File: config.mk
export PLATFORM = ihp-sg13g2
export DESIGN_NAME = instruction_fetch
export DESIGN_NICKNAME = d
export VERILOG_FILES = /design/src/rtl/instruction_fetch.sv
export SDC_FILE = /design/constraint.sdc
export NUM_CORES = 1
export LEC_CHECK = 0
export BUFFER_PORTS_ARGS = -buffer_cell sg13g2_buf_2
export CELL_PAD_IN_SITES_DETAIL_PLACEMENT = 1
export CELL_PAD_IN_SITES_GLOBAL_PLACEMENT = 1
export CORE_MARGIN = 30
export CORE_UTILIZATION = 50
export DETAILED_ROUTE_END_ITERATION = 8
export PLACE_DENSITY = 0.95
export SETUP_SLACK_MARGIN = 0.15
export SYNTH_ARGS = -nofsm -noshare
export SYNTH_HDL_FRONTEND = slang
export SYNTH_SLANG_ARGS = --single-unit
File: constraint.sdc
create_clock -name clock -period 4.5 [get_ports clock]
set_clock_uncertainty 0.05 [all_clocks]
set_input_delay 0.225 -clock clock [delete_from_list [all_inputs] [get_ports clock]]
set_output_delay 0.225 -clock clock [all_outputs]
set_load 0.01 [all_outputs]
File: src/rtl/instruction_fetch.sv
// instruction_fetch: PC register and fetch stage feeding the decoder/controller.
// Ports: clock/resetN (async active-low); icacheReq/icacheAddr/icacheReady/icacheData
// form the cache handshake; instruction/instructionValid/pc present the fetched word;
// stall holds it; redirectValid/branch/unconditionalBranch/aluZero/branchOffset redirect the PC.
module instruction_fetch #(
    parameter int ADDR_WIDTH = 64,
    parameter logic [ADDR_WIDTH-1:0] RESET_PC = '0
) (
    input  logic                  clock,
    input  logic                  resetN,
    output logic                  icacheReq,
    output logic [ADDR_WIDTH-1:0] icacheAddr,
    input  logic                  icacheReady,
    input  logic [31:0]           icacheData,
    output logic [31:0]           instruction,
    output logic                  instructionValid,
    output logic [ADDR_WIDTH-1:0] pc,
    input  logic                  stall,
    input  logic                  redirectValid,
    input  logic                  branch,
    input  logic                  unconditionalBranch,
    input  logic                  aluZero,
    input  logic [ADDR_WIDTH-1:0] branchOffset
);
    typedef enum logic [1:0] {IDLE, FETCH, FLUSH, DELIVER} state_t;
    state_t state, nextState;
    logic [ADDR_WIDTH-1:0] fetchPc, flushAddr, target;
    logic taken;
    assign taken = redirectValid & (unconditionalBranch | (branch & aluZero));
    assign target = pc + (branchOffset << 2);
    assign icacheReq = (state == FETCH) || (state == FLUSH);
    // a flushed request must keep its original address until the cache answers it
    assign icacheAddr = (state == FLUSH) ? flushAddr : fetchPc;
    assign instructionValid = state == DELIVER;
    always_comb begin
        nextState = state;
        case (state)
            IDLE:    nextState = FETCH;
            FETCH:   nextState = icacheReady ? (taken ? FETCH : DELIVER) : (taken ? FLUSH : FETCH);
            FLUSH:   nextState = icacheReady ? FETCH : FLUSH;
            DELIVER: nextState = (taken || !stall) ? FETCH : DELIVER;
            default: nextState = IDLE;
        endcase
    end
    always_ff @(posedge clock or negedge resetN) begin
        if (!resetN) state <= IDLE;
        else state <= nextState;
    end
    always_ff @(posedge clock or negedge resetN) begin
        if (!resetN) begin
            fetchPc     <= RESET_PC;
            flushAddr   <= RESET_PC;
            pc          <= RESET_PC;
            instruction <= '0;
        end else begin
            if (state == FETCH && !icacheReady && taken) flushAddr <= fetchPc;
            if (state == FETCH && icacheReady && !taken) begin
                instruction <= icacheData;
                pc          <= fetchPc;
            end
            if (taken && state != IDLE) fetchPc <= target;
            else if (state == DELIVER && !stall) fetchPc <= pc + ADDR_WIDTH'(4);
        end
    end
endmodule

==> results.toml, run 1 <==
[status]
status = "finished, final reports clean"

[place]
portBuffers = 263
place_inst = 2261
gp_congestion = 0.531
dp_hpwl_um = 64900
dpl_cell_area_sq_mm = 0.0317

[power]
irDropWorstVdd_uv = 4530
p_per_area_mw_per_mm2 = 303
power_uw = 10100
p_leak_uw = 1.55

[worst_setup_path]
cp_slowest_cell = "o21ai_1"
worst-path-buf-inv = 6
required_ns = 4.60
r2r_cells = 17
critPathMaxStageDelay_ns = 0.31
path_class = "flip-flop to flip-flop"
critPathMostFrequentCell = "buf_1"
reg2reg_setup_slack_ns = 0.98
r2r_end = "fetchPc[60]"
critical-path-top-delay-family = "buffers and inverters"
path_max_fanout = 8
start_kind = "flip-flop"
r2r-start = "state[0]"
end_kind = "flip-flop"
cp_cell_sequence = "o21ai_1 > buf_1 > nor2_2 > buf_1 > buf_1 > buf_1 > buf_1 > buf_1 > nand2_1 > xor2_1 > nor3_1 > nand3_1 > o21ai_1 > a21o_1 > a21oi_2 > or2_1 > a221oi_1"
crit_arrival_ns = 3.62

[cts]
root_buffer = "buf_8"
cts_htree_levels = 3
ctsHoldBuffers = 0
clk_pin_slew_ns = 0.03
clockBufferDepth = 3
clock_sinks = 226
clk_latency_ns = 0.30
cts_tree = "built"
numCtsBuffers = 38
cts_resized = 0
cts_setup_buffers = 0

[detailed_routing]
avgRoutedWirePerCell_um = 35.1
route.detailed.drc = 0
ant_nets = 0
drt_iter0_markers = 1025
drt_pass1_iterations = 5
vias = 16100
routed_wl_um = 80800
route.detailed.vias_per_inst = 6.98

[sta]
drv_fanout = 0
rsz0062_at_grt = "false"
period_needed_ns = 3.52
finalSetupViolCount = 0
fin_crit_sh = 0.781
max_slew_margin = 0.808
setup-tns-final_ns = 0
holdWs_ns = 0.0689
hold_viol = 0
slew_viol_final = 0
fmax_ghz = 0.284
worstMarginPinSlew_ns = 0.481

[final_layout]
multiInputGateArea_sq_mm = 0.0162
fin_area_sq_mm = 0.0334
syn_to_final_growth_pct = 11.7
n_antenna_cell = 0
nets = 2405
seq_area_sq_mm = 0.0111
drive_above_1_share = 0.139
fillers = 4076
stdcell_count = 2303

[synthesis]
avgSynthCellArea_sq_um = 14.7
yosys.area.top_type = "dfrbpq_1"
synth-seq-area-share = 0.370
synthTopCellsByArea = "dfrbpq_1, mux2_1, o21ai_1"
yosysMostFrequentCell = "o21ai_1"
syn-num-nets = 2131
netlist_area_sq_mm = 0.0299
netlist_top_cells_count = "o21ai_1, dfrbpq_1, mux2_1, buf_1, nand2_1"
synth_flop_cell = "dfrbpq_1"
synth_top_area_share = 0.370
postSynthCellCount = 2027
ys_types = 36
synth_seq_cells = 226
synth_warnings = 1

[global_route]
grt_pass1_vias = 16100
grt-ovfl-total = 0
grt_use_total = 0.110
grt_pass1_wl_um = 121000
antenna_found_initial = 0
grt_start_max_net_pins = 9

[floorplanning]
taps = 0
start_util = 0.507
num_io_pins = 266
core-area_sq_mm = 0.0590
fp-row-count = 64
die_y_um = 305
dieArea_sq_mm = 0.0927
fp.dieW_um = 305

[run]
cap_violations = 0

[worst_hold_path]
min_to = "instruction[0]"
hp-start = "icacheData[0]"
worstHoldPathCells = 2
hp-class = "primary input to flip-flop"
==> how the worst max path moves through the flow <==
stage	from	endpoint	slack (ns)	depth (start not counted)
final	state[0]	fetchPc[60]	0.98	17
after global routing	state[0]	fetchPc[48]	0.63	16
after CTS	state[0]	fetchPc[48]	1.0	16
after detailed placement	redirectValid	fetchPc[48]	1.03	17
after global placement	redirectValid	fetchPc[48]	1.07	17
after floorplan	state[0]	fetchPc[58]	2.19	20
==> layer usage <==
layer   track usage  wire length, um  up-vias
Metal4      0.00457             3570        4
Metal1            -                -     7723
Metal2        0.292            44600     7835
Metal3        0.156            32600      520
Metal5            0               17        -
==> cells by family after synthesis <==
group	count (synthesis)	synth area share
AO/OA/AOI/OAI	522	0.178
XOR/XNOR	97	0.0471
flip-flops	226	0.370
buffers and inverters	323	0.0861
multiplexers	217	0.132
AND/OR/NAND/NOR	642	0.187
==> sequential cells by signal, indices dropped and copies added, names as in the netlist <==
signal and count:
instruction 32, pc 64, fetchPc 64, state 2
flushAddr 64
==> metrics by stage <==
step	util	setup slack, ns
floorplan	-	2.19
global placement	0.537	1.07
detailed placement	0.537	1.03
CTS	0.566	0.997
global route	0.566	0.635
finish	0.566	0.984
==> report_power, final <==
group | internal [uW] | switching (uW)
clock network | 1210 | 639
registers | 3980 | 590
logic | 1670 | 2020
==> final cells by class <==
cell class | count | share of cell area
multi-input cells | 1478 | 0.486
flip-flops and latches | 226 | 0.331
repair buffers | 476 | 0.118
inverters | 81 | 0.0132
clock buffers | 42 | 0.0512
==> cell usage in the layout (no fill, tap or decap), types with 21 or more instances in the layout <==
cell        n
buf_2     263
o21ai_1   239
dfrbpq_1  226
mux2_1    217
buf_1     213
nand2_1   165
nor2_1    124
a21oi_1   120
inv_1      81
a22oi_1    60
and2_1     52
nand3_1    52
a21o_1     51
nor3_1     51
xor2_1     49
xnor2_1    48
nand2b_1   46
a221oi_1   42
nor2b_1    41
buf_16     33
or2_1      25
nor4_1     21
Power figures use the tool's default switching activity.
==> run 2: changes to the inputs <==
Settings changed: CORE_UTILIZATION 50 to 42, PLACE_DENSITY 0.95 to 0.87.
Clock period 4.5 ns to 2.9 ns, I/O delays scaled along.
==> run 2 against run 1 <==
  * Clock power up 57%
  * Power up 58%
  * Highest routed layer unchanged
  * Wire length up 6.9%
  * Critical path type unchanged
  * Sequential share of layout area down 1.4 points
  * Clock-buffer cell count unchanged
  * Sequential cell count unchanged
  * Register-to-register slack worse by 0.74 ns
  * Combinational power up 60%
  * Final area up 4.5%
==> results.toml, run 2 (synthesized netlist as in run 1, its figures left out) <==
[status]
status = "finished, final reports clean"

[worst_setup_path]
end_kind = "flip-flop"
start_kind = "flip-flop"
worst-path-buf-inv = 8
path_class = "flip-flop to flip-flop"
path_max_fanout = 7
critical-path-top-delay-family = "buffers and inverters"
required_ns = 3.03
crit_arrival_ns = 2.78
cp_slowest_cell = "o21ai_1"
critPathMaxStageDelay_ns = 0.20
cp_cell_sequence = "o21ai_1 > buf_1 > nor2_2 > buf_8 > buf_1 > buf_2 > nand3_1 > a221oi_1 > buf_2 > o21ai_1 > buf_4 > buf_4 > a221oi_1 > nor4_2 > buf_2 > nand2b_1 > nand4_1 > nand3_1 > xor2_1 > a221oi_1 > a21oi_1"
r2r-start = "state[0]"
critical_path.startpoint = "state[0]"

[final_layout]
syn_to_final_growth_pct = 16.7
top_regs = "fetchPc x64, flushAddr x64, pc x64"
fillers = 4930
final_cell_mix = "buf_2, buf_1, o21ai_1"
drive_above_1_share = 0.158
layout_commonest_cell = "buf_2"
multiInputGateArea_sq_mm = 0.0163
seq_area_sq_mm = 0.0111
n_antenna_cell = 0
fin_area_sq_mm = 0.0349
nets = 2517

[global_route]
use_metal2 = 0.269
grt_pass1_vias = 16700
grt_start_max_net_pins = 9
grt_pass1_wl_um = 127000
use_metal3 = 0.145
grt-ovfl-total = 0
antenna_found_initial = 0
top_usage_layer = "Metal2"
grt_use_total = 0.102
gr-usage-metal4 = 0.00744

[cts]
cts_tree = "built"
numCtsBuffers = 38
clk_pin_slew_ns = 0.03
clk_latency_ns = 0.32
clockBufferDepth = 3
root_buffer = "buf_8"
clock_sinks = 226
cts_htree_levels = 3

[detailed_routing]
dr_wl_metal4_um = 4170
avgRoutedWirePerCell_um = 35.8
route.detailed.drc = 0
wl_metal3_um = 34600
wl_metal2_um = 47600
vias = 16500
ant_nets = 0
drt_iter0_markers = 947
routed_wl_um = 86400
drt_pass1_iterations = 5
route.detailed.vias_per_inst = 6.84

[place]
dpl_cell_area_sq_mm = 0.0321
dp_hpwl_um = 67100
portBuffers = 263
gp_congestion = 0.527

[sta]
worstMarginPinSlew_ns = 0.470
fin_crit_sh = 0.915
period_needed_ns = 2.65
fmax_ghz = 0.377
max_slew_margin = 0.812
hold_viol = 0
setup-tns-final_ns = 0
slew_viol_final = 0
drv_fanout = 0
finalSetupViolCount = 0
rsz0062_at_grt = "true"
holdWs_ns = 0.0575

[floorplanning]
core-area_sq_mm = 0.0705
die_y_um = 327
num_io_pins = 266
taps = 0
fp-row-count = 70
dieArea_sq_mm = 0.107
start_util = 0.424
fp.dieW_um = 327

[power]
p_leak_uw = 2.20
p_per_area_mw_per_mm2 = 456
irDropWorstVdd_uv = 11800
power_uw = 15900

[run]
cap_violations = 0

[worst_hold_path]
hp-start = "branchOffset[51]"
hp-class = "primary input to flip-flop"
==> run 2: changes by cell type in the layout (fill, tap and decap cells not counted), sizes merged <==
cell,before,now
buf,518,596
dlygate4sd3,0,34
==> run 2: repair_timing <==
action,4_1_cts,5_1_grt
hold endpoints to repair,34,0
hold buffers,34,0
gates resized for setup,1,27
pin swaps,4,40
setup buffers,10,33
setup endpoints to repair,18,34
==> run 2: per-stage QoR <==
step	setup slack (ns)	util	cells
finish	0.247	0.495	2415
global route	0.0811	0.495	2415
CTS	0.112	0.489	2382
detailed placement	0.0229	0.456	2296
global placement	0.122	0.456	2296
floorplan	0.585	-	2027
==> run 2: layout make-up <==
cell class / count / share of cell area
repair buffers: 588 / 0.153
clock buffers: 42 / 0.0490
multi-input cells: 1478 / 0.468
inverters: 81 / 0.0126
flip-flops and latches: 226 / 0.317
==> run 2: power breakdown <==
part | switching (uW) | total (uW) | internal, uW
combinational | 3210 | 5920 | 2710
clock | 1030 | 2900 | 1880
sequential | 930 | 7100 | 6170
total | 5160 | 15900 | 10800
==> run 2: worst reg2reg max path: cells and delay by family (launching register included) <==
family	cells	stage delay, ns
buf+inv	8	0.90
compound gates	6	0.71
simple gates	6	0.53
flops	1	0.17
xor+xnor	1	0.15
==> run 2: path summary, 6_finish.rpt <==
kind                            depth (start not counted)               to  slack (ns)
max in group asynchronous                               5  instruction[11]        1.80
worst max-delay path                                   21      fetchPc[21]        0.25
worst min register to register                          2      fetchPc[28]        0.26
min in group asynchronous                               2    flushAddr[52]        0.26
worst max register to register                         21      fetchPc[21]        0.25
worst min-delay path                                    3      fetchPc[53]        0.06
==> run 2: per-layer routing <==
| metal | up-vias | part of all wire |
|---|---|---|
| Metal1 | 7943 | - |
| Metal2 | 8060 | 0.55 |
| Metal3 | 505 | 0.40 |
| Metal4 | 2 | 0.048 |
| Metal5 | - | 0.00057 |
==> run 3: changes to the inputs <==
Settings changed: CORE_UTILIZATION 42 to 46, PLACE_DENSITY 0.87 to 0.9, SLEW_MARGIN set to 5.
Clock period 2.9 ns to 2.6 ns, I/O delays scaled along.
==> run 3 against run 2 <==
  * The flow now finishes with violations (negative setup slack)
  * Clock-buffer cell count unchanged
  * First-iteration DRC count up 50%
  * Non-clock buffer count up 79
  * Sequential power up 13%
  * Clock power up 12%
==> results.toml, run 3 (synthesized netlist as in run 1, its figures left out) <==
[power]
combPwrFrac = 0.380
pwr-share-clk = 0.179
sw_frac_of_total = 0.332
power_frac_seq = 0.441
irDropWorstVdd_uv = 6140
p_sw_uw = 6050
p_int_uw = 12100
p_per_area_mw_per_mm2 = 508
p_leak_uw = 1.74

[worst_setup_path]
critical_path.startpoint = "state[0]"
start_kind = "flip-flop"
crit_arrival_ns = 2.96
end_kind = "flip-flop"
required_ns = 2.73
path_class = "flip-flop to flip-flop"
r2r-start = "state[0]"
path_max_fanout = 8

[floorplanning]
fp-row-count = 67
taps = 0
die_y_um = 315
num_io_pins = 266
core-area_sq_mm = 0.0644
dieArea_sq_mm = 0.0992
fp.dieW_um = 315
start_util = 0.464

[global_route]
grt_use_total = 0.112
antenna_found_initial = 0
grt_pass1_wl_um = 129000
grt_start_max_net_pins = 9
grt-ovfl-total = 0
grt_pass1_vias = 16900

[detailed_routing]
vias = 17500
drt_iter0_markers = 1419
ant_nets = 0
wl_metal2_um = 48700
wl_metal3_um = 36700
routed_wl_um = 91600
dr_wl_metal4_um = 6230
drt_pass1_iterations = 7
route.detailed.vias_per_inst = 7.03
route.detailed.drc = 0
avgRoutedWirePerCell_um = 36.7

[cts]
clk_pin_slew_ns = 0.03
clock_sinks = 226
numCtsBuffers = 38
root_buffer = "buf_8"
cts_htree_levels = 3
clockBufferDepth = 3
cts_tree = "built"
clk_latency_ns = 0.31

[sta]
period_needed_ns = 2.83
fin_ws_ns = -0.234
slew_viol_final = 0
worstMarginPinSlew_ns = 0.843
fmax_ghz = 0.353
drv_fanout = 0
finalSetupViolCount = 27
max_slew_margin = 0.664
setup-tns-final_ns = -2.36
rsz0062_at_grt = "true"
holdWs_ns = 0.0400
fin_crit_sh = 1.09
hold_viol = 0

[final_layout]
syn_to_final_growth_pct = 19.8
nets = 2596
multiInputGateArea_sq_mm = 0.0165
final_cell_mix = "buf_2, buf_1, o21ai_1"
stdcell_count = 2494
n_antenna_cell = 0
fin_area_sq_mm = 0.0358
fillers = 4466
top_regs = "fetchPc x64, flushAddr x64, pc x64"
layout_commonest_cell = "buf_2"
seq_area_sq_mm = 0.0111
drive_above_1_share = 0.176

[place]
place_ws_ns = -0.0743
dpl_cell_area_sq_mm = 0.0325
gp_congestion = 0.526
dp_hpwl_um = 67000
place_inst = 2336
portBuffers = 263

[run]
cap_violations = 0

[status]
violations = "negative setup slack"
status = "finished with violations"

[worst_hold_path]
hp-class = "primary input to flip-flop"
hp-start = "branchOffset[0]"
run 3: cell types whose count changed in the layout (fill, tap and decap cells not counted), moves of 4 or more:
cell,previous run,this run
a21oi_1,114,106
buf_4,5,9
nand2_1,163,158
buf_8,21,28
buf_2,289,310
buf_1,248,294
nand2_2,3,8
a21oi_2,14,22
run 3: layout make-up:
cell class                 count  area share
timing repair buffer         667       0.171
inverter                      81      0.0123
multi-input combinational   1478       0.460
clock buffer                  42      0.0477
sequential                   226       0.309
run 3: worst paths after layout:
path                                  to  slack, ns  depth (start not counted)
max                          fetchPc[20]      -0.23                         17
min reg2reg                flushAddr[60]       0.27                          1
min in group asynchronous     fetchPc[2]       0.24                          2
max in group asynchronous  flushAddr[33]       1.56                          4
min                           fetchPc[2]       0.04                          3
max reg2reg                  fetchPc[20]      -0.23                         17
run 3: critical path, cell delays in order (launching register included):
cell	delay, ns
dfrbpq_1	0.19
o21ai_1	0.11
buf_2	0.13
nor2_2	0.10
buf_4	0.16
nand3_1	0.17
a221oi_1	0.24
buf_2	0.14
buf_1	0.09
o21ai_1	0.12
and3_2	0.15
o21ai_1	0.22
a21o_2	0.21
buf_1	0.09
nand3_1	0.18
nand4_1	0.11
o21ai_1	0.06
or4_1	0.21
run 3: routing by layer:
metal	vias to the layer above	share of wire	track usage
Metal1	8101	-	-
Metal4	8	0.068	0.00698
Metal3	858	0.40	0.159
Metal5	-	0.00052	0
Metal2	8559	0.53	0.295
run 3: through the flow:
step / power, uW / utilization
final: 18200 / 0.556
after global routing: 19100 / 0.556
after CTS: 17900 / 0.547
after detailed placement: 14500 / 0.505
after global placement: 14100 / 0.505
after floorplan: 11900 / -
run 3: power groups by stage:
stage / Combinational [uW] / Clock, uW / Sequential [uW]
2_1_floorplan: 4390 / 0 / 7510
3_3_place_gp: 6190 / 0 / 7880
4_1_cts: 6650 / 3240 / 7970
5_1_grt: 7500 / 3400 / 8160
3_5_place_dp: 6470 / 0 / 7990
6_report: 6920 / 3250 / 8020
run 3: timing repair:
action / in CTS / in global routing
hold buffers: 34 / 0
endpoints found under the hold margin: 34 / 0
cloned: 0 / 0
gates resized for setup: 28 / 53
setup buffers: 38 / 44
pin swaps: 25 / 63
setup endpoints to repair: 35 / 43
